[src/rtl/ex_mem_stage.sv]
// ---------------------------------------------------------------------------
// ex_mem_stage
//
// EX/MEM pipeline boundary. Captures the ALU result, store data, destination
// index and control bits for the MEM stage, owns the architectural NZCV flag
// register, and resolves conditional branches (B.cond, CBZ, CBNZ) in EX so the
// decision arrives in MEM as mem_branch_taken.
//
// Ports:
//   clk, reset          rising-edge clock; asynchronous active-high reset
//   stall               hold every register (MEM not ready)
//   flush               replace the incoming instruction with a bubble
//   valid_in            EX holds a real instruction
//   alu_result          ALU output (WIDTH)
//   alu_zero/overflow/carryOut/negative   ALU flags for alu_result
//   set_flags           instruction writes NZCV (ADDS/SUBS/ANDS)
//   is_bcond/is_cbz/is_cbnz, cond          branch kind and B.cond code
//   store_data          register value for STUR (WIDTH)
//   rd                  destination register (REG_BITS)
//   reg_write/mem_read/mem_write           EX control bits
//   mem_*               registered copies for the MEM stage
//   mem_branch_taken    registered branch decision
//   flag_n/z/c/v        architectural flag register
// ---------------------------------------------------------------------------
module ex_mem_stage #(
  parameter int WIDTH    = 64,
  parameter int REG_BITS = 5
) (
  input  logic                clk,
  input  logic                reset,
  input  logic                stall,
  input  logic                flush,
  input  logic                valid_in,
  input  logic [WIDTH-1:0]    alu_result,
  input  logic                alu_zero,
  input  logic                alu_overflow,
  input  logic                alu_carryOut,
  input  logic                alu_negative,
  input  logic                set_flags,
  input  logic                is_bcond,
  input  logic                is_cbz,
  input  logic                is_cbnz,
  input  logic [3:0]          cond,
  input  logic [WIDTH-1:0]    store_data,
  input  logic [REG_BITS-1:0] rd,
  input  logic                reg_write,
  input  logic                mem_read,
  input  logic                mem_write,
  output logic                mem_valid,
  output logic [WIDTH-1:0]    mem_alu_result,
  output logic [WIDTH-1:0]    mem_store_data,
  output logic [REG_BITS-1:0] mem_rd,
  output logic                mem_reg_write,
  output logic                mem_mem_read,
  output logic                mem_mem_write,
  output logic                mem_branch_taken,
  output logic                flag_n,
  output logic                flag_z,
  output logic                flag_c,
  output logic                flag_v
);

  logic cond_true;
  logic branch_taken;
  logic load_bubble;
  logic load_insn;
  logic flags_we;

  // B.cond reads the registered flags, never this cycle's ALU flags. A
  // flag-setting op one cycle ahead has already been written by then, so no
  // bypass path is needed.
  always_comb begin
    cond_true = 1'b0;
    case (cond)
      4'b0000: cond_true = flag_z;
      4'b0001: cond_true = !flag_z;
      4'b0010: cond_true = flag_c;
      4'b0011: cond_true = !flag_c;
      4'b0100: cond_true = flag_n;
      4'b0101: cond_true = !flag_n;
      4'b0110: cond_true = flag_v;
      4'b0111: cond_true = !flag_v;
      4'b1000: cond_true = flag_c & !flag_z;
      4'b1001: cond_true = !(flag_c & !flag_z);
      4'b1010: cond_true = (flag_n == flag_v);
      4'b1011: cond_true = (flag_n != flag_v);
      4'b1100: cond_true = !flag_z & (flag_n == flag_v);
      4'b1101: cond_true = !(!flag_z & (flag_n == flag_v));
      default: cond_true = 1'b1;
    endcase
  end

  // CBZ/CBNZ: the ALU passes the tested register through, so alu_zero is
  // the register-is-zero test.
  always_comb begin
    branch_taken = 1'b0;
    if (is_cbz)
      branch_taken = alu_zero;
    else if (is_cbnz)
      branch_taken = !alu_zero;
    else if (is_bcond)
      branch_taken = cond_true;
  end

  // Flush beats stall; an empty EX slot with no stall is also a bubble.
  assign load_bubble = flush | (!stall & !valid_in);
  assign load_insn   = !flush & !stall & valid_in;
  assign flags_we    = load_insn & set_flags;

  always_ff @(posedge clk or posedge reset) begin
    if (reset) begin
      mem_valid        <= 1'b0;
      mem_alu_result   <= '0;
      mem_store_data   <= '0;
      mem_rd           <= '0;
      mem_reg_write    <= 1'b0;
      mem_mem_read     <= 1'b0;
      mem_mem_write    <= 1'b0;
      mem_branch_taken <= 1'b0;
    end else if (load_bubble) begin
      mem_valid        <= 1'b0;
      mem_alu_result   <= '0;
      mem_store_data   <= '0;
      mem_rd           <= '0;
      mem_reg_write    <= 1'b0;
      mem_mem_read     <= 1'b0;
      mem_mem_write    <= 1'b0;
      mem_branch_taken <= 1'b0;
    end else if (load_insn) begin
      mem_valid        <= 1'b1;
      mem_alu_result   <= alu_result;
      mem_store_data   <= store_data;
      mem_rd           <= rd;
      mem_reg_write    <= reg_write;
      mem_mem_read     <= mem_read;
      mem_mem_write    <= mem_write;
      mem_branch_taken <= branch_taken;
    end
  end

  // Logical flag-setting ops clear C and V because the ALU drives those
  // flags low for them; nothing special is needed here.
  always_ff @(posedge clk or posedge reset) begin
    if (reset) begin
      flag_n <= 1'b0;
      flag_z <= 1'b0;
      flag_c <= 1'b0;
      flag_v <= 1'b0;
    end else if (flags_we) begin
      flag_n <= alu_negative;
      flag_z <= alu_zero;
      flag_c <= alu_carryOut;
      flag_v <= alu_overflow;
    end
  end

endmodule
[config.mk]
export PLATFORM = asap7
export DESIGN_NAME = ex_mem_stage
export DESIGN_NICKNAME = d
export VERILOG_FILES = /design/src/rtl/ex_mem_stage.sv
export SDC_FILE = /design/constraint.sdc
export NUM_CORES = 1
export LEC_CHECK = 0
export BUFFER_PORTS_ARGS = -buffer_cell BUFx2_ASAP7_75t_R
export CORE_AREA = 2.5 2.5 18 18.2
export CORNER = WC
export DETAILED_ROUTE_END_ITERATION = 10
export DIE_AREA = 0 0 20.5 20.7
export GPL_TIMING_DRIVEN = 0
export MAX_ROUTING_LAYER = M5
export PLACE_DENSITY = 0.68
export SLEW_MARGIN = 20
export SYNTH_ARGS = -nofsm -noshare
export SYNTH_HDL_FRONTEND = slang
export SYNTH_SLANG_ARGS = --single-unit
[constraint.sdc]
# times in ps, capacitances in fF
create_clock -name clk -period 860 [get_ports clk]
set_input_delay 86 -clock clk [delete_from_list [all_inputs] [get_ports clk]]
set_output_delay 86 -clock clk [all_outputs]
set_load 5 [all_outputs]
==> results_dict.tcl, run 1 <==
set metrics [dict create \
    die_area_um2 424 \
    switching_share_pct 32.8 \
    insertion_delay_ps 122 \
    power_frac_comb_pct 22.3 \
    wl_um 2850 \
    grt_pass1_vias 7076 \
    clk_path_buf_depth 2 \
    postRouteAntennaNets 0 \
    yosys_warnings 1 \
    startpoint "flag_z" \
    drc 0 \
    crit_end "flag_z" \
    ir_drop_mv 1.33 \
    wl_per_cell_um 2.30 \
    skew_ps 8.19 \
    slew_headroom_pct 72.6 \
    yosysUniqueCellTypes 23 \
    fmax_mhz 2520 \
    io_pins 295 \
    seq_power_share_pct 33.3 \
    powerDensity_nw_per_um2 2390 \
    max_cap_violations 0 \
    r2r_setup_slack_ps 524 \
    hold_ws_ps 7.26 \
    p_total_mw 0.316 \
    path_class "flop to output pin" \
    required_ps 774 \
    initial_utilization_pct 39.8 \
    tritoncts "built" \
    cp_max_fo 4 \
    clk_pin_slew_ps 23 \
    syn_area_per_cell_um2 0.146 \
    status "completed" \
    place_area_um2 127 \
    seq_area_frac_synth_pct 56.9 \
    chipHeight_um 20.7 \
    cts_setup_buffers 0 \
    worstMarginPinSlew_ps 87.7 \
    cts_root_buf "BUFx4" \
    dieWidth_um 20.5 \
    syn_to_final_growth_pct 40.1 \
    rows 57 \
    cts_sinks 142 \
    clockPowerShare_pct 44.4 \
    power.leakage_nw 1500 \
    cp-end-kind "output pin" \
    stdcell_area_um2 133 \
    cts_inserted_buffers 17 \
    grt_max_degree 32 \
    grt_usage_pct 10.3 \
    r2r-end "mem_branch_taken" \
    final_max_slew_viol_count 0 \
    setup_viol 0 \
    reg2reg_depth 5 \
    antenna_cells 0 \
    coreArea_um2 238 \
    h-tree-depth 4 \
    layout_min_cycle_time_ps 397 \
    rsz0062_at_grt "false" \
    final-hold-violation-count 0 \
    syn_area_um2 94.6 \
    drt-vias-per-instance 6.17 \
    grt_first_pass_wirelength_um 4160 \
    worstPathArrival_ps 311 \
    fin_crit_sh_pct 46.2 \
    place_hpwl_um 2300 \
    internal_power_mw 0.211 \
    syn_inst 648 \
    fin_nets 1265 \
    drtPass1Iterations 4 \
    r2r_start "flag_v" \
    critPathLaunchType "flop" \
    num_vias 7642 \
    drive_gt1_share_pct 47.6 \
    port_buffers 294 \
    drtIter0Drc 169 \
    place_congestion 0.593 \
    gr-total-overflow 0 \
    power.switching_mw 0.104 \
    ys_seq_elements 142 \
    min_path_type "input port to async pin" \
]
-- layout by cell type (no fill, tap or decap) --
| cell type | count |
|---|---|
| AND2x2 | 4 |
| AND3x1 | 3 |
| AND3x4 | 1 |
| AO21x1 | 10 |
| AO221x1 | 2 |
| AO32x1 | 137 |
| BUFx10 | 17 |
| BUFx12f | 2 |
| BUFx16f | 4 |
| BUFx2 | 459 |
| BUFx3 | 14 |
| BUFx4 | 1 |
| BUFx4f | 1 |
| BUFx6f | 7 |
| BUFx8 | 1 |
| CKINVDCx5p33 | 1 |
| DFFASRHQNx1 | 142 |
| INVx1 | 147 |
| INVx2 | 2 |
| INVx3 | 3 |
| INVx4 | 5 |
| INVx5 | 2 |
| INVx6 | 1 |
| NAND2x1 | 3 |
| NOR2x1 | 2 |
| OA211x2 | 1 |
| OA21x2 | 6 |
| OA31x2 | 1 |
| TIEHIx1 | 142 |
| XNOR2x1 | 1 |
| XNOR2x2 | 2 |
| XOR2x2 | 1 |
-- logic make-up (layout without fill, tap and decap cells) --
family                 Yosys count  in the layout  synth area share, %
AO/OA/AOI/OAI                  157            157                 19.1
XOR/XNOR                         4              4                0.693
buffers and inverters          331            667                 21.9
flip-flops                     142            142                 56.9
other                            1            142               0.0462
AND/OR/NAND/NOR                 13             13                 1.33
-- final cells by class --
type / count / area [um2]
clock buffers: 21 / 3.89
fillers: 1301 / 105
repair buffers: 304 / 23.3
well taps: 114 / 3.32
flip-flops and latches: 142 / 53.8
clock inverters: 11 / 1.21
plain buffers: 181 / 14.1
multi-input cells: 174 / 20.0
tie cells: 142 / 6.21
inverters: 150 / 6.63
-- registers in the layout, summed over array words and instances (netlist names) --
register and flops:
flag_c 1, mem_mem_write 1, mem_alu_result 64, mem_reg_write 1
mem_valid 1, flag_v 1, mem_mem_read 1, flag_n 1
mem_branch_taken 1, mem_store_data 64, flag_z 1, mem_rd 5
-- power groups by stage --
stage | sequential [mW] | clock (mW) | combinational [mW]
global placement | 0.108 | 0 | 0.0684
floorplan | 0.107 | 0 | 0.0464
finish | 0.105 | 0.141 | 0.0706
detailed placement | 0.107 | 0 | 0.0706
global route | 0.105 | 0.148 | 0.0744
CTS | 0.105 | 0.143 | 0.0711
-- Yosys cell counts --
| master | number | share of area [%] |
|---|---|---|
| OA211x2 | 1 | 0.12 |
| XNOR2x2 | 2 | 0.34 |
| BUFx2 | 158 | 12 |
| INVx1 | 148 | 6.8 |
| BUFx3 | 14 | 1.3 |
| AO32x1 | 137 | 17 |
| DFFASRHQNx1 | 142 | 57 |
| AND3x1 | 3 | 0.28 |
| BUFx4f | 1 | 0.12 |
| XNOR2x1 | 1 | 0.18 |
| BUFx6f | 7 | 1.1 |
| AO21x1 | 10 | 0.92 |
| OA21x2 | 6 | 0.65 |
| AND2x2 | 4 | 0.37 |
| OA31x2 | 1 | 0.23 |
| NOR2x1 | 2 | 0.18 |
| TIEHIx1 | 1 | 0.046 |
| XOR2x2 | 1 | 0.17 |
| INVx2 | 2 | 0.12 |
| AND3x4 | 1 | 0.22 |
| AO221x1 | 2 | 0.31 |
| NAND2x1 | 3 | 0.28 |
| BUFx12f | 1 | 0.28 |
-- critical path, cell delays in order, from the launching register on --
cell and delay (ps):
DFFASRHQNx1 115, INVx2 26, BUFx2 48
-- what timing repair did --
item                                    4_1_cts  5_1_grt
hold buffers                                  5        0
hold endpoints to repair                     21        0
gates resized for setup                       0        0
endpoints found under the setup margin        0        0
-- per-layer routing --
layer,GRT usage (%),wire (um),vias to the layer above
M7,-,0,-
M6,-,0,0
M5,5.05,312,0
M4,4.87,380,199
M3,14.1,1220,499
M2,15.5,944,4096
M1,-,-,2848
-- through the flow --
stage	setup WS, ps	cells	util [%]	setup TNS (ps)
after detailed placement	487	1202	53.5	0
after CTS	458	1239	55.8	0
after global routing	444	1239	55.8	0
after global placement	-149	1197	52.8	-20112
final	463	1239	55.8	0
after floorplan	96.5	789	-	0
-- how the worst min path moves through the flow --
stage,slack [ps],end,depth (start not counted)
4_1_cts,4,mem_store_data[9],3
2_1_floorplan,101,flag_c,1
5_1_grt,0.6,mem_store_data[9],3
3_3_place_gp,103,mem_valid,2
3_5_place_dp,103,mem_valid,2
6_report,7,mem_store_data[9],3
Power figures use the tool's default switching activity.
==> run 2: changes to the inputs <==
- ABC_AREA: not set -> 1
- CORE_AREA: 2.5 2.5 18 18.2 -> 2.5 2.5 18.4 18.6
- DIE_AREA: 0 0 20.5 20.7 -> 0 0 20.9 21.1
- PLACE_DENSITY: 0.68 -> 0.67
- clock period: 860 -> 394 ps (I/O delays scaled with it)
==> run 2 against run 1 <==
  * First-iteration DRC count up 69%
  * Clock skew down 1.5 ps
  * Register-to-register slack worse by 500 ps
  * Die area up 3.9%
  * Via count up 22%
  * Critical endpoint unchanged
==> results_dict.tcl, run 2 <==
set metrics [dict create \
    status "completed" \
    h-tree-depth 4 \
    wl_um 3290 \
    final_max_slew_viol_count 0 \
    clk_pin_slew_ps 24 \
    path_cells "INVx2, BUFx2" \
    rsz0062_at_grt "false" \
    worst-path-buf-inv 2 \
    drive_gt1_share_pct 57.4 \
    syn_to_final_growth_pct 60.8 \
    layout_min_cycle_time_ps 375 \
    hold_end "flag_z" \
    ys.flop_type "DFFASRHQNx1" \
    mostFrequentLayoutCells "682 x BUFx2, 143 x INVx1, 142 x DFFASRHQNx1, 142 x TIEHIx1, 136 x AO32x1" \
    synthArstFlopShare_pct 100 \
    rows 58 \
    ys_top_cells_by_count "144 x INVx1, 142 x DFFASRHQNx1, 136 x AO32x1" \
    yosysUniqueCellTypes 25 \
    worstMarginPinSlew_ps 217 \
    drtPass1Iterations 4 \
    synth_comb_area_leader "buffers and inverters" \
    final-hold-violation-count 0 \
    slew_headroom_pct 32.2 \
    grt_first_pass_wirelength_um 4740 \
    dieWidth_um 20.9 \
    max_cap_violations 0 \
    fin_nets 1583 \
    cp_slowest_cell "DFFASRHQNx1" \
    cp_max_fo 5 \
    ys_seq_elements 142 \
    yosys.area_share.adder_pct 0 \
    tritoncts "built" \
    coreArea_um2 248 \
    cts_root_buf "BUFx4" \
    required_ps 355 \
    drtIter0Drc 286 \
    yosys.cell_count.top_type "INVx1" \
    final_common_cell "BUFx2" \
    wl_per_cell_um 2.11 \
    syn_area_um2 99.0 \
    io_pins 295 \
    critPathLaunchType "flop" \
    num_vias 9321 \
    postRouteAntennaNets 0 \
    hp-start "alu_zero" \
    place_hpwl_um 2390 \
    grt_usage_pct 11.1 \
    antenna_cells 0 \
    drt-vias-per-instance 5.98 \
    dp.cells 1225 \
    chipHeight_um 21.1 \
    startpoint "flag_z" \
    cp-end-kind "output pin" \
    yosys-top-cells-area "DFFASRHQNx1 54%, AO32x1 16%, BUFx3 7.2%, BUFx2 6.5%, INVx1 6.4%" \
    cts_inserted_buffers 17 \
    port_buffers 292 \
    insertion_delay_ps 123 \
    syn_inst 673 \
    crit_family "flip-flops" \
    clk_path_buf_depth 2 \
    grt_max_degree 42 \
    yosys_warnings 1 \
    reg.largest.list "mem_alu_result x64, mem_store_data x64, mem_rd x5" \
    synth_compound_area_share_pct 18.2 \
    power.leakage_nw 1920 \
    fmax_mhz 2670 \
    place_congestion 0.619 \
    yosysTopAreaCellShare_pct 54.4 \
    die_area_um2 441 \
    ir_drop_mv 2.70 \
    initial_utilization_pct 40.0 \
    worstPathArrival_ps 336 \
    syn_area_per_cell_um2 0.147 \
    grt_pass1_vias 8484 \
    layoutNonFillerInstCount 1559 \
    yosys.area_share.xor_xnor_pct 0.324 \
    yosysTopAreaCell "DFFASRHQNx1" \
    min_path_type "input port to flop" \
    fin_crit_sh_pct 95.2 \
    reg2reg_depth 9 \
    drc 0 \
    cpPeakStageDelay_ps 116 \
    seq_area_frac_synth_pct 54.4 \
    cts_sinks 142 \
    powerDensity_nw_per_um2 4750 \
    path_class "flop to output pin" \
    setup_viol 0 \
    p_total_mw 0.756 \
    synthSimpleGateAreaFrac_pct 3.50 \
    r2r-end "mem_branch_taken" \
    gr-total-overflow 0 \
    skew_ps 6.67 \
    hold_path_depth 5 \
    r2r_start "flag_z" \
    r2r_setup_slack_ps 22 \
]
-- run 2: cell count changes in the layout (fill, tap and decap cells not counted), sizes merged, moves of 2 or more --
cell and delta:
OAI21 +6, NOR2 +12, CKINVDC +5, BUF +291
AOI21 +6, AND2 -2, NAND2 +10, OA21 -6
AO221 -2, XNOR2 -2
-- run 2: logic make-up (layout without fill, tap and decap cells) --
| logic type | count (synthesis) | in the layout |
|---|---|---|
| DFF | 142 | 142 |
| and+or+nand+nor | 36 | 36 |
| other | 1 | 142 |
| xor gates and xnor gates | 2 | 2 |
| buffers and inverters | 335 | 964 |
| AOI/OAI and AO/OA | 157 | 157 |
-- run 2: cell type report --
cell class	instances	area (um2)
inverters	152	6.87
repair buffers	597	44.3
plain buffers	183	16.5
fillers	1257	88.6
clock inverters	15	2.95
multi-input cells	195	21.8
clock buffers	17	3.37
flip-flops and latches	142	53.8
tie cells	142	6.21
well taps	116	3.38
-- run 2: stage by stage --
stage               TNS (ps)  instance area, um2  util [%]  worst slack, ps  hold slack [ps]
detailed placement         0                 131      52.8             56.0             72.1
CTS                        0                 156      62.8             8.23            -35.0
global route               0                 159      64.3             4.53             8.90
floorplan                  0                 105         -             30.1             59.2
finish                     0                 159      64.3             19.1             13.7
global placement      -14962                 130      52.4             -112             85.0
-- run 2: worst reg2reg max path, stage by stage (launching register included) --
cell	delay [ps]
DFFASRHQNx1	116
BUFx2	48
NOR2x1	21
OAI21x1	18
AOI21x1	21
NOR2x1	22
NAND3x1	28
AOI21x1	20
OAI21x1	19
BUFx2	28
-- run 2: worst max-delay path by stage --
stage | to | slack [ps] | cells after the start
finish | flag_z | 19 | 2
global route | flag_z | 5 | 2
CTS | flag_z | 8 | 2
detailed placement | mem_branch_taken | 56 | 8
global placement | mem_alu_result[60] | -112 | 2
floorplan | flag_c | 30 | 1
-- run 2: what timing repair did --
| item | CTS | global route |
|---|---|---|
| hold buffers | 253 | 48 |
| endpoints found under the setup margin | 0 | 1 |
| setup buffers | 0 | 1 |
| hold endpoints to repair | 207 | 25 |
| gates resized for setup | 0 | 0 |
-- run 2: where the power goes --
| part | total [mW] | leakage [nW] | switching [mW] | internal [mW] |
|---|---|---|---|---|
| Sequential | 0.229 | 273 | 0.00651 | 0.222 |
| Clock | 0.322 | 100 | 0.159 | 0.162 |
| Combinational | 0.205 | 1540 | 0.104 | 0.0999 |
-- run 2: routing by layer --
layer	track usage, %	vias to the layer above	wire [um]
M7	-	-	0
M6	-	0	0
M5	3.65	0	209
M4	5.48	186	497
M3	16.9	781	1600
M2	16.1	4853	986
M1	-	3501	-
==> run 3: changes to the inputs <==
- CORE_AREA: 2.5 2.5 18.4 18.6 -> 2.5 2.5 19 19.2
- DIE_AREA: 0 0 20.9 21.1 -> 0 0 21.5 21.7
- PLACE_DENSITY: 0.67 -> not set
==> run 3 against run 2 <==
  * Via count is 1.7% lower
  * Critical path depth is 6 higher
  * Final area is 0.33% higher
  * Core utilization decreased by 5.2 points
  * Register-to-register slack improved by 4 ps
  * Non-clock buffer count fell by 1
  * Sequential power about the same
  * Power rose by 2.5%
  * Combinational power about the same
  * Largest cell class unchanged
==> results_dict.tcl, run 3 (synthesis results as in run 2) <==
set metrics [dict create \
    r2r_setup_slack_ps 26 \
    dieWidth_um 21.5 \
    place_area_um2 131 \
    die_area_um2 467 \
    chipHeight_um 21.7 \
    powerDensity_nw_per_um2 4850 \
    gr-total-overflow 0 \
    grt_max_degree 44 \
    worstMarginPinSlew_ps 168 \
    ir_drop_mv 2.57 \
    status "completed" \
    cp_max_fo 4 \
    regArea_um2 53.8 \
    path_class "flop to flop" \
    final_common_cell "BUFx2" \
    startpoint "flag_n" \
    coreArea_um2 270 \
    setup_viol 0 \
    critPathLaunchType "flop" \
    r2r_start "flag_n" \
    drive_gt1_share_pct 57.4 \
    r2r-end "mem_branch_taken" \
    num_vias 9164 \
    p_total_mw 0.774 \
    hold_path_depth 5 \
    layout_min_cycle_time_ps 368 \
    port_buffers 292 \
    clk_path_buf_depth 2 \
    drc 0 \
    skew_ps 7.95 \
    required_ps 485 \
    reg.largest.list "mem_alu_result x64, mem_store_data x64, mem_rd x5" \
    wl_um 3230 \
    final-hold-violation-count 0 \
    tritoncts "built" \
    mostFrequentLayoutCells "681 x BUFx2, 143 x INVx1, 142 x DFFASRHQNx1, 142 x TIEHIx1, 136 x AO32x1" \
    rsz0062_at_grt "false" \
    grt_pass1_vias 8382 \
    crit_end "mem_branch_taken" \
    post_cts_resized 0 \
    clk_pin_slew_ps 27 \
    stdcell_area_um2 160 \
    postRouteAntennaNets 0 \
    cts_root_buf "BUFx4" \
    cts_inserted_buffers 17 \
    cp-end-kind "flop" \
    final_max_slew_viol_count 0 \
    reg2reg_depth 8 \
    cts_sinks 142 \
    fin_crit_sh_pct 93.4 \
    final_core_util_pct 59.1 \
    h-tree-depth 4 \
    io_pins 295 \
    initial_utilization_pct 36.6 \
    drtIter0Drc 265 \
    multi_input_area_um2 21.8 \
    grt_usage_pct 10.5 \
    drtPass1Iterations 4 \
    antenna_cells 0 \
    max_cap_violations 0 \
    slew_headroom_pct 47.6 \
    tns_ps 0 \
    min_path_type "input port to flop" \
    place_hpwl_um 2420 \
    power.leakage_nw 1930 \
    fmax_mhz 2720 \
    dp_slack_ps 57.3 \
    wl_per_cell_um 2.06 \
    worstPathArrival_ps 459 \
    place_congestion 0.589 \
    setup_slack_ps 26.1 \
    drt-vias-per-instance 5.86 \
    fin_nets 1582 \
    syn_to_final_growth_pct 61.3 \
    rows 61 \
    insertion_delay_ps 125 \
    grt_first_pass_wirelength_um 4740 \
    fill_cells 1390 \
]
==> run 3: report_power, final <==
group	switching, mW	internal, mW
clock	0.164	0.178
combinational	0.103	0.100
sequential	0.00631	0.222
==> run 3: layout make-up <==
type | count | share of cell area (%)
tie | 142 | 3.89
inverter | 152 | 4.30
clock inverter | 13 | 1.78
tap | 122 | 2.23
clock buffer | 19 | 2.36
timing repair buffer | 596 | 27.7
sequential | 142 | 33.7
multi-input combinational | 195 | 13.7
buffer | 183 | 10.3
==> run 3: how the worst min path moves through the flow <==
stage                              start                 end  slack (ps)
final                              stall           mem_valid           4
after global routing               stall           mem_valid           2
after CTS                 store_data[14]  mem_store_data[14]         -35
after detailed placement           reset  mem_store_data[58]          65
after global placement            is_cbz    mem_branch_taken          85
after floorplan                   is_cbz    mem_branch_taken          59
==> run 3: layer usage <==
layer  vias to the layer above  global-route usage, %  wire length [um]
M1                        3499                      -                 -
M2                        4841                   14.9              1020
M3                         634                   15.8              1540
M4                         190                   4.83               430
M5                           0                   4.18               237
M6                           0                      -                 0
M7                           -                      -                 0
==> run 3: repair_timing <==
action | in CTS | in global routing
endpoints found under the hold margin | 200 | 27
setup buffers | 0 | 1
endpoints found under the setup margin | 0 | 1
hold buffers | 254 | 46
==> run 3: per-stage QoR <==
stage / cells / hold WS, ps
global route: 1564 / 1.60
global placement: 1228 / 84.8
CTS: 1517 / -35.1
detailed placement: 1231 / 65.1
floorplan: 814 / 59.2
finish: 1564 / 3.70
==> run 3: worst max-delay path, stage by stage (launching register included) <==
cell         delay, ps
DFFASRHQNx1        121
XOR2x2              70
OAI21x1             18
OAI21x1             16
NOR2x1              21
NAND3x1             23
AOI21x1             19
OAI21x1             18
BUFx2               27
